`config.mk`:
```
export PLATFORM = ihp-sg13g2
export DESIGN_NAME = load_store_unit
export DESIGN_NICKNAME = d
export VERILOG_FILES = /design/src/rtl/load_store_unit.sv
export SDC_FILE = /design/constraint.sdc
export NUM_CORES = 1
export LEC_CHECK = 0
export BUFFER_PORTS_ARGS = -buffer_cell sg13g2_buf_4
export CORE_MARGIN = 20
export CORE_UTILIZATION = 30
export DETAILED_ROUTE_END_ITERATION = 12
export PLACE_DENSITY = 0.48
export SLEW_MARGIN = 20
export SYNTH_ARGS = -nofsm -noshare
export SYNTH_HDL_FRONTEND = slang
export SYNTH_SLANG_ARGS = --single-unit
```
`constraint.sdc`:
```
create_clock -name clk -period 3.29 [get_ports clk]
set_clock_uncertainty 0.05 [all_clocks]
set_input_delay 0.329 -clock clk [delete_from_list [all_inputs] [get_ports clk]]
set_output_delay 0.329 -clock clk [all_outputs]
set_load 0.01 [all_outputs]
```
`src/rtl/load_store_unit.sv`:
```
// Load/store unit: computes the effective address, validates and issues one word-memory request
// per load/store, and narrows/extends the data. Define LSU_TIMEOUT_EN to abort stalled requests.
module load_store_unit #(
    parameter int unsigned ADDR_DEPTH     = 256,
    parameter int unsigned TIMEOUT_CYCLES = 16
) (
    input  logic        clk,
    input  logic        rst_n,
    input  logic        start,
    input  logic [5:0]  opcode,
    input  logic [31:0] base,
    input  logic [15:0] offset,
    input  logic [31:0] store_data,
    input  logic        MemRead,
    input  logic        MemWrite,
    output logic        mem_req,
    output logic [31:0] mem_address,
    output logic [31:0] mem_write_data,
    output logic [5:0]  mem_opcode,
    output logic        mem_read,
    output logic        mem_write,
    input  logic        mem_ready,
    input  logic [31:0] mem_rdata,
    output logic        busy,
    output logic        done,
    output logic        error,
    output logic [31:0] load_data
);

    localparam logic [5:0] OpLb  = 6'h20;
    localparam logic [5:0] OpLh  = 6'h21;
    localparam logic [5:0] OpLw  = 6'h23;
    localparam logic [5:0] OpLbu = 6'h24;
    localparam logic [5:0] OpLhu = 6'h25;
    localparam logic [5:0] OpSb  = 6'h28;
    localparam logic [5:0] OpSh  = 6'h29;
    localparam logic [5:0] OpSw  = 6'h2B;

    typedef enum logic [1:0] {StIdle, StReq, StDone, StErr} state_e;

    state_e      state;
    logic [31:0] ea;
    logic        is_load_op;
    logic        is_store_op;
    logic        req_valid;
    logic [31:0] store_masked;
    logic [31:0] load_ext;

`ifdef LSU_TIMEOUT_EN
    localparam int unsigned TmoW = (TIMEOUT_CYCLES > 1) ? $clog2(TIMEOUT_CYCLES) : 1;
    localparam logic [TmoW-1:0] TmoLast = TmoW'(TIMEOUT_CYCLES - 1);
    logic [TmoW-1:0] tmo_cnt;
`else
    localparam int unsigned unused_timeout_cycles = TIMEOUT_CYCLES;
`endif

    assign ea = base + {{16{offset[15]}}, offset};

    always_comb begin
        is_load_op  = 1'b0;
        is_store_op = 1'b0;
        case (opcode)
            OpLb, OpLh, OpLw, OpLbu, OpLhu: is_load_op  = 1'b1;
            OpSb, OpSh, OpSw:               is_store_op = 1'b1;
            default: ;
        endcase
    end

    assign req_valid = ((MemRead && !MemWrite && is_load_op) ||
                        (MemWrite && !MemRead && is_store_op)) &&
                       (ea < 32'(ADDR_DEPTH));

    always_comb begin
        store_masked = store_data;
        case (opcode)
            OpSb:    store_masked = {24'b0, store_data[7:0]};
            OpSh:    store_masked = {16'b0, store_data[15:0]};
            default: store_masked = store_data;
        endcase
    end

    // Extension keys off the latched opcode, which is stable for the whole request.
    always_comb begin
        load_ext = mem_rdata;
        case (mem_opcode)
            OpLb:    load_ext = {{24{mem_rdata[7]}}, mem_rdata[7:0]};
            OpLbu:   load_ext = {24'b0, mem_rdata[7:0]};
            OpLh:    load_ext = {{16{mem_rdata[15]}}, mem_rdata[15:0]};
            OpLhu:   load_ext = {16'b0, mem_rdata[15:0]};
            default: load_ext = mem_rdata;
        endcase
    end

    always_ff @(posedge clk or negedge rst_n) begin
        if (!rst_n) begin
            state          <= StIdle;
            mem_req        <= 1'b0;
            mem_read       <= 1'b0;
            mem_write      <= 1'b0;
            mem_address    <= '0;
            mem_write_data <= '0;
            mem_opcode     <= '0;
            busy           <= 1'b0;
            done           <= 1'b0;
            error          <= 1'b0;
            load_data      <= '0;
`ifdef LSU_TIMEOUT_EN
            tmo_cnt        <= '0;
`endif
        end else begin
            case (state)
                StIdle: begin
                    if (start) begin
                        busy <= 1'b1;
                        if (req_valid) begin
                            state          <= StReq;
                            mem_req        <= 1'b1;
                            mem_read       <= MemRead;
                            mem_write      <= MemWrite;
                            mem_address    <= ea;
                            mem_write_data <= store_masked;
                            mem_opcode     <= opcode;
`ifdef LSU_TIMEOUT_EN
                            tmo_cnt        <= '0;
`endif
                        end else begin
                            state <= StErr;
                            done  <= 1'b1;
                            error <= 1'b1;
                        end
                    end
                end
                StReq: begin
                    // Acknowledge takes priority over a same-cycle timeout.
                    if (mem_ready) begin
                        if (mem_read) begin
                            load_data <= load_ext;
                        end
                        state     <= StDone;
                        mem_req   <= 1'b0;
                        mem_read  <= 1'b0;
                        mem_write <= 1'b0;
                        done      <= 1'b1;
                        error     <= 1'b0;
                    end
`ifdef LSU_TIMEOUT_EN
                    else if (tmo_cnt == TmoLast) begin
                        state     <= StErr;
                        mem_req   <= 1'b0;
                        mem_read  <= 1'b0;
                        mem_write <= 1'b0;
                        done      <= 1'b1;
                        error     <= 1'b1;
                    end else begin
                        tmo_cnt <= tmo_cnt + 1'b1;
                    end
`endif
                end
                StDone, StErr: begin
                    state <= StIdle;
                    busy  <= 1'b0;
                    done  <= 1'b0;
                    error <= 1'b0;
                end
                default: begin
                    state     <= StIdle;
                    mem_req   <= 1'b0;
                    mem_read  <= 1'b0;
                    mem_write <= 1'b0;
                    busy      <= 1'b0;
                    done      <= 1'b0;
                    error     <= 1'b0;
                end
            endcase
        end
    end

endmodule

```
== Yosys cells after proc, flatten, opt, wreduce, memory -nomap -nowiden ==
Index checks and enable logic that the tools add are counted.

* Bits in registers: 110
* Bits of input ports: 124
* Output and inout bits: 108
* Word-level logic and storage cells: 77

* $add $sub $neg: 1
* $lt $le $gt $ge: 1
* Equality and inequality tests: 19
* Multiplexer cells: 25
* Reduce and logical (&&, ||, !) cells: 20

{| class="wikitable"
|+ Operators with widths
! cell !! count
|-
| 32-bit case mux with 4 select lines || 1
|-
| 6-bit equality test, second input constant || 12
|-
| 32-bit case mux with 2 select lines || 1
|-
| 32-bit adder || 1
|-
| 32-bit by 9-bit less-than comparator with 1-bit output, second input constant || 1
|-
| 1-bit two-way mux || 13
|-
| 3-bit AND reduction || 3
|-
| 2-bit inequality test, second input constant || 4
|-
| 1-bit case mux with 2 select lines || 4
|-
| 2-bit two-way mux || 3
|-
| 1-bit case mux with 3 select lines || 2
|-
| 2-bit case mux with 3 select lines || 1
|-
| 1-bit logical AND || 5
|-
| 5-bit OR reduction || 1
|-
| 2-bit equality test, second input constant || 2
|-
| 2-bit AND reduction || 2
|-
| 4-bit AND reduction || 1
|-
| 2-bit nonzero test || 2
|-
| 3-bit OR reduction || 1
|-
| 2-bit by 1-bit equality test with 1-bit output, second input constant || 1
|-
| 1-bit logical NOT || 2
|-
| 2-bit logical NOT || 1
|-
| 2-bit OR reduction || 1
|-
| 1-bit logical OR || 1
|}

== Logic depth before layout (Yosys ltp) ==
Gate-level depths: netlist of the first run.

* Word-level depth: 9
* Mapped depth: 16
* Mapped depth without buffers: 10

== Worst setup path after synthesis of the first run ==
No wires, ideal clock.

* Path kind: input-to-reg
* From: in offset[10]
* To: reg mem_write_data[10]
* Setup time: 0.122 ns
* Data arrival time: 2.225 ns
* Required time: 3.118 ns
* Slack: 0.893 ns
* Stages: 14
* Path buffers: 4
* Path through: buf_1 -> xnor2_1 -> nor4_2 -> nand4_1 -> o21ai_1 -> buf_2 -> mux2_1 -> or3_1 -> mux2_1 -> or4_1 -> nor4_2 -> buf_8 -> buf_16 -> mux2_1

* Word-level cells in the longest chain between the ends: 4

{| class="wikitable"
|+ Ends and longest elaborated chain
! item !! RTL line !! RTL
|-
| from (decl) || 12 || <nowiki>input logic [15:0] offset,</nowiki>
|-
| 32-bit adder || 57 || <nowiki>assign ea = base + {{16{offset[15]}}, offset};</nowiki>
|-
| 32-bit by 9-bit less-than comparator with 1-bit output || 71 || <nowiki>(ea < 32'(ADDR_DEPTH));</nowiki>
|-
| 1-bit logical AND || 70 || <nowiki>(MemWrite && !MemRead && is_store_op)) &&</nowiki>
|-
| 3-bit AND reduction (no line) || -- ||
|-
| to (signal assigned) || 121 || <nowiki>mem_write_data <= store_masked;</nowiki>
|-
| to (decl) || 18 || <nowiki>output logic [31:0] mem_write_data,</nowiki>
|}

Every way passes these cells.
A chain may end at the register's enable or synchronous reset.

== Worst setup path after layout of the first run ==
* From: in offset[5]
* To: reg mem_address[1]

* Word-level cells in the longest chain between the ends: 4

{| class="wikitable"
|+ Ends and longest elaborated chain
! item !! RTL line !! RTL
|-
| 32-bit adder || 57 ||
|-
| 32-bit by 9-bit less-than comparator with 1-bit output || 71 ||
|-
| 1-bit logical AND || 70 ||
|-
| 3-bit AND reduction (no line) || -- ||
|-
| to (signal assigned) || 100 || <nowiki>mem_address <= '0;</nowiki>
|-
| to (signal assigned) || 120 || <nowiki>mem_address <= ea;</nowiki>
|-
| to (decl) || 17 || <nowiki>output logic [31:0] mem_address,</nowiki>
|}

Every way passes these cells.

==> results.sh, run 1 <==
export IMPL_outcome="finished with violations"
export IMPL_violations="max-fanout violations"
export IMPL_synth_cell_types=36
export IMPL_cts_post_setup_buffers_inserted=0
export IMPL_clock_tree_buffer_depth=2
export IMPL_number_of_global_route_vias_before_repair=6993
export IMPL_fin_area_sq_um=16800
export IMPL_metal3_wirelength_mm=17.2
export IMPL_drt_pre_antenna_iters=4
export IMPL_htreeDepth=4
export IMPL_cts_made_buffers=17
export IMPL_tightest_slew_margin_relative_to_the_limit_pct=78.9
export IMPL_mostFrequentLayoutCell="buf_4"
export IMPL_finalWeightedCongestion=0.566
export IMPL_synth_sequential_area_ratio_pct=41.3
export IMPL_die_width_microns=249
export IMPL_syn_area_per_cell_sq_um=15.8
export IMPL_layout_common_cells="buf_4 (232), dfrbpq_1 (110), a21oi_1 (75)"
export IMPL_drcViolationCount=0
export IMPL_worst_setup_path_type="in2reg"
export IMPL_grtUsageTotal_pct=7.45
export IMPL_clkSinkCount=110
export IMPL_crit_fanout=8
export IMPL_post_synth_inst_count=827
export IMPL_ys_seq_elements=110
export IMPL_standard_cell_rows=54
export IMPL_drtAntennaViolNets=0
export IMPL_rsz0062_at_grt="no"
export IMPL_maxSlewViolCount=0
export IMPL_well_tap_count=0
export IMPL_grt_max_degree=17
export IMPL_drive_above_1_share_pct=25.5
export IMPL_fin_ws_ns=0.625
export IMPL_post_synthesis_instance_area_sq_um=13100
export IMPL_effective_utilization_at_floorplan_pct=30.7
export IMPL_number_of_antenna_violations_at_the_first_check_in_global_routing=0
export IMPL_critical_path_required_ns=3.42
export IMPL_dpl_cell_area_sq_um=16000
export IMPL_p_per_area_nw_per_um2=203
export IMPL_setup_violations_final=0
export IMPL_post_cts_sizing_count=0
export IMPL_tritoncts="done"
export IMPL_finalSetupTns_ns=0
export IMPL_grt_overflow=0
export IMPL_detail_route_wirelength_mm=35.1
export IMPL_final_period_utilization_pct=81.0
export IMPL_finish_net_count=1194
export IMPL_post_layout_total_power_uw=3400
export IMPL_num_io_pins=232
export IMPL_max_vdd_ir_drop_mv=5.05
export IMPL_hold_viol=0
export IMPL_yosysTopAreaCell="dfrbpq_1"
export IMPL_clk_pin_slew_worst_paths_ns=0.03
export IMPL_crit_arrival_ns=2.79
export IMPL_wire_length_of_the_first_global_routing_pass_mm=51.9
export IMPL_cts_root_buf="buf_8"
export IMPL_synth_top_area_share_pct=41.3
export IMPL_wirelength_metal2_mm=17.4
export IMPL_synth_top_cells_by_area="dfrbpq_1 (41%), mux2_1 (9.0%), a21oi_1 (5.2%), nor2b_1 (4.2%), nor2_1 (3.6%)"
export IMPL_detailedRoute_firstIterationViolations=243
export IMPL_num_fill_cells=2686
export IMPL_layout_area_overhead_vs_synth_pct=28.5
export IMPL_cp_end_kind="flip-flop"
export IMPL_maximum_clock_frequency_mhz=375
export IMPL_holdCritPathClass="in2reg"
export IMPL_min_clock_period_post_route_ns=2.66
export IMPL_route_detailed_vias_per_inst=6.08
export IMPL_metal4_length_microns=476
export IMPL_postCtsHoldBufs=0
export IMPL_insertion_delay_ns=0.29
export IMPL_detailedPlacementHpwl_mm=30.0
export IMPL_diodes=0
export IMPL_route_detailed_wl_per_inst_microns=32.8
export IMPL_cap_viol_max_count=0
export IMPL_timing_critical_path_from_type="input pin"
export IMPL_io_buffers=231
export IMPL_mappedNetlistNets=951
export IMPL_fin_worst_hold_slack_ns=0.145
export IMPL_fp_dieH_microns=249
export IMPL_die_area_sq_um=61800
export IMPL_tightestPinTransition_ns=0.528
export IMPL_core_area_sq_um=42500
export IMPL_power_leakage_uw=1.72
export IMPL_preCtsSetupSlack_ns=0.279
export IMPL_yosys_warnings=1
export IMPL_fanout_violations=1
export IMPL_via_count=6507
-- registers in the layout, indices dropped and copies added (netlist names), 2 cells and up --
name / count
mem_write_data: 32
state: 2
mem_opcode: 6
load_data: 32
mem_address: 32
-- worst paths after layout --
path / slack [ns] / cells after the start / startpoint / to
min in group asynchronous: 0.19 / 1 / rst_n / load_data[22]$_DFFE_PN0P_
max reg2reg: 1.67 / 7 / state[0]$_DFFE_PN0P_ / load_data[23]$_DFFE_PN0P_
min: 0.15 / 3 / mem_rdata[25] / load_data[25]$_DFFE_PN0P_
max: 0.63 / 14 / offset[5] / mem_address[1]$_DFFE_PN0P_
min reg2reg: 0.23 / 1 / mem_address[23]$_DFFE_PN0P_ / mem_address[23]$_DFFE_PN0P_
max in group asynchronous: 2.08 / 5 / rst_n / load_data[16]$_DFFE_PN0P_
-- layer usage --
metal | vias up | part of all wire (%) | global-route usage [%]
Metal1 | 3433 | - | -
Metal2 | 3020 | 50 | 17.3
Metal3 | 54 | 49 | 12.9
Metal4 | 0 | 1.4 | 0.0639
Metal5 | - | 0 | 0
-- final cells by class --
class | instances | area (sq um) | share of cell area, %
timing repair buffer | 301 | 3890 | 23.2
clock buffer | 17 | 749 | 4.47
clock inverter | 2 | 10.9 | 0.0649
inverter | 21 | 116 | 0.692
multi-input combinational | 619 | 6610 | 39.4
sequential | 110 | 5390 | 32.1
-- cells in the mapped netlist, drive strengths merged --
library cell  number
and2              21
a21oi             78
o21ai             50
dfrbpq           110
nand3             31
or2               11
nor2b             63
nand2b            12
inv               21
a21o              12
a22oi             13
and3               8
a221oi            14
or4                7
nand4             14
nor4              18
mux2              65
buf               77
and4               3
xnor2             18
nor2              70
xor2              14
nand2             53
or3               13
nand3b             3
nor3              28
-- cells by family after synthesis --
group           Yosys count  share of synthesized area [%]
compound gates          167                           12.8
mux                      65                           9.04
simple gates            355                           25.2
buf+inv                  98                           8.06
xor+xnor                 32                           3.56
flops                   110                           41.3
-- power breakdown --
| part | switching, uW | internal [uW] | total, uW |
|---|---|---|---|
| Combinational | 224 | 195 | 419 |
| Clock | 381 | 730 | 1110 |
| Sequential | 16.1 | 1850 | 1870 |
| Total | 622 | 2770 | 3400 |
-- stage by stage --
stage               cells  util, %
detailed placement   1051     37.7
finish               1070     39.4
global placement     1051     37.7
global route         1070     39.4
floorplan             827        -
CTS                  1070     39.4
-- critical path, cell delays in order --
cell	delay, ns
buf_4	0.07
xnor2_1	0.18
or3_1	0.19
a221oi_1	0.22
o21ai_1	0.32
a221oi_1	0.21
and2_1	0.12
a221oi_1	0.08
or4_1	0.27
nor4_2	0.19
buf_8	0.13
buf_1	0.12
buf_2	0.17
mux2_1	0.18
Power figures use the tool's default switching activity.
==> run 2: changes to the inputs <==
- PLACE_DENSITY: 0.48 -> 0.5
- clock period: 3.29 -> 2.2 ns (I/O delays scaled with it)
==> run 2 against run 1 <==
The flow still finishes with violations (max-fanout violations). Clock-buffer cell count did not move. Clock power is 49% higher. Non-clock buffer count grew 237. Critical path depth rose by 5. Global-route usage is 0.26 points higher. Critical path type unchanged. Critical endpoint is now mem_address[0]$_DFFE_PN0P_. Power rose by 53%. Register-to-register slack worse by 1.0 ns. Highest routed layer is now Metal5.
==> results.sh, run 2 (synthesis results as in run 1) <==
export IMPL_route_detailed_wl_per_inst_microns=27.9
export IMPL_maxSlewViolCount=0
export IMPL_htreeDepth=4
export IMPL_max_vdd_ir_drop_mv=6.32
export IMPL_endpoint="mem_address[0]$_DFFE_PN0P_"
export IMPL_final_period_utilization_pct=99.9
export IMPL_tightestPinTransition_ns=0.461
export IMPL_grt_overflow=0
export IMPL_hold_viol=0
export IMPL_finalSetupTns_ns=0
export IMPL_rsz0062_at_grt="yes"
export IMPL_detailedRoute_firstIterationViolations=272
export IMPL_number_of_global_route_vias_before_repair=7685
export IMPL_outcome="finished with violations"
export IMPL_diodes=0
export IMPL_cts_made_buffers=17
export IMPL_die_area_sq_um=61800
export IMPL_cts_root_buf="buf_8"
export IMPL_via_count=7318
export IMPL_holdCritPathClass="in2reg"
export IMPL_timing_critical_path_from_type="input pin"
export IMPL_worst_r2r_path_depth=8
export IMPL_critical_path_required_ns=2.33
export IMPL_critPathLaunch="offset[5]"
export IMPL_post_layout_total_power_uw=5190
export IMPL_violations="max-fanout violations"
export IMPL_detailedPlacementHpwl_mm=31.0
export IMPL_fp_dieH_microns=249
export IMPL_ff2ff_setup_slack_ns=0.63
export IMPL_setup_violations_final=0
export IMPL_drive_above_1_share_pct=26.1
export IMPL_mostFrequentLayoutCell="buf_1"
export IMPL_cp_end_kind="flip-flop"
export IMPL_grt_max_degree=17
export IMPL_crit_arrival_ns=2.33
export IMPL_timing_rr_end="load_data[26]$_DFFE_PN0P_"
export IMPL_layout_common_cells="buf_1 (251), buf_4 (234), dfrbpq_1 (110)"
export IMPL_route_detailed_vias_per_inst=5.60
export IMPL_finalWeightedCongestion=0.570
export IMPL_layout_area_overhead_vs_synth_pct=47.3
export IMPL_critical_r2r_launch="state[0]$_DFFE_PN0P_"
export IMPL_clkSinkCount=110
export IMPL_clock_tree_buffer_depth=2
export IMPL_maximum_clock_frequency_mhz=455
export IMPL_cap_viol_max_count=0
export IMPL_crit_fanout=8
export IMPL_detail_route_wirelength_mm=36.5
export IMPL_tritoncts="done"
export IMPL_finish_net_count=1431
export IMPL_insertion_delay_ns=0.30
export IMPL_worst_setup_path_type="in2reg"
export IMPL_grtUsageTotal_pct=7.71
export IMPL_effective_utilization_at_floorplan_pct=30.7
export IMPL_largest_registers="load_data (32), mem_address (32), mem_write_data (32)"
export IMPL_num_io_pins=232
export IMPL_io_buffers=231
export IMPL_clk_pin_slew_worst_paths_ns=0.03
export IMPL_well_tap_count=0
export IMPL_min_clock_period_post_route_ns=2.20
export IMPL_postCtsHoldBufs=0
export IMPL_tightest_slew_margin_relative_to_the_limit_pct=81.6
export IMPL_die_width_microns=249
export IMPL_num_fill_cells=2596
export IMPL_fanout_violations=1
export IMPL_wire_length_of_the_first_global_routing_pass_mm=54.1
export IMPL_drtAntennaViolNets=0
export IMPL_drcViolationCount=0
export IMPL_core_area_sq_um=42500
export IMPL_preCtsSetupSlack_ns=-0.451
export IMPL_p_per_area_nw_per_um2=270
export IMPL_standard_cell_rows=54
export IMPL_fin_ws_ns=0.00127
export IMPL_drt_pre_antenna_iters=5
export IMPL_power_leakage_uw=1.60
export IMPL_number_of_antenna_violations_at_the_first_check_in_global_routing=0
## run 2: layer usage
metal	wire length [microns]	part of all wire [%]	vias up	global-route usage [%]
Metal5	11	0.030	-	0
Metal1	-	-	3926	-
Metal4	421	1.2	2	0
Metal2	18300	50	3305	17.8
Metal3	17800	49	85	13.5
## run 2: final cells by class
class	count	area (sq um)	area share, %
multi-input combinational	619	6700	34.8
clock buffer	17	749	3.90
inverter	21	116	0.604
timing repair buffer	538	6270	32.6
sequential	110	5390	28.0
clock inverter	2	10.9	0.0566
## run 2: power by group
part           switching [uW]  internal [uW]
sequential               24.9           2770
clock                     560           1090
combinational             361            384
## run 2: how the worst min path moves through the flow
stage | start | end | slack, ns | cells after the start
4_1_cts | mem_rdata[29] | load_data[29]$_DFFE_PN0P_ | 0.02 | 3
3_3_place_gp | mem_address[24]$_DFFE_PN0P_ | mem_address[24]$_DFFE_PN0P_ | 0.22 | 1
6_report | mem_rdata[23] | load_data[23]$_DFFE_PN0P_ | 0.04 | 3
3_5_place_dp | mem_address[31]$_DFFE_PN0P_ | mem_address[31]$_DFFE_PN0P_ | 0.22 | 1
2_1_floorplan | mem_address[20]$_DFFE_PN0P_ | mem_address[20]$_DFFE_PN0P_ | 0.23 | 1
5_1_grt | mem_rdata[24] | load_data[24]$_DFFE_PN0P_ | 0.01 | 3
## run 2: critical path, cell delays in order
cell,delay [ns]
buf_4,0.06
buf_2,0.09
a22oi_1,0.08
nand3_1,0.13
buf_1,0.11
o21ai_1,0.08
a21o_2,0.20
buf_1,0.09
buf_1,0.08
a21oi_1,0.08
mux2_1,0.16
buf_1,0.07
a21oi_1,0.10
or4_1,0.21
nor4_2,0.11
buf_2,0.13
buf_2,0.10
buf_8,0.10
mux2_1,0.16
## run 2: per-stage QoR
stage,cell area [sq um],util [%],std cells,hold slack [ns]
global route,19200,45.2,1307,0.0118
finish,19200,45.2,1307,0.0413
CTS,18600,43.7,1285,0.0151
detailed placement,17700,41.7,1256,0.221
floorplan,13200,-,827,0.231
global placement,17700,41.7,1256,0.219
## run 2: what timing repair did
action                                  CTS  global route
resized for setup                         3            51
setup buffers                            10            22
endpoints found under the setup margin   70            70
endpoints found under the hold margin     0             0
pin swaps                                12            21
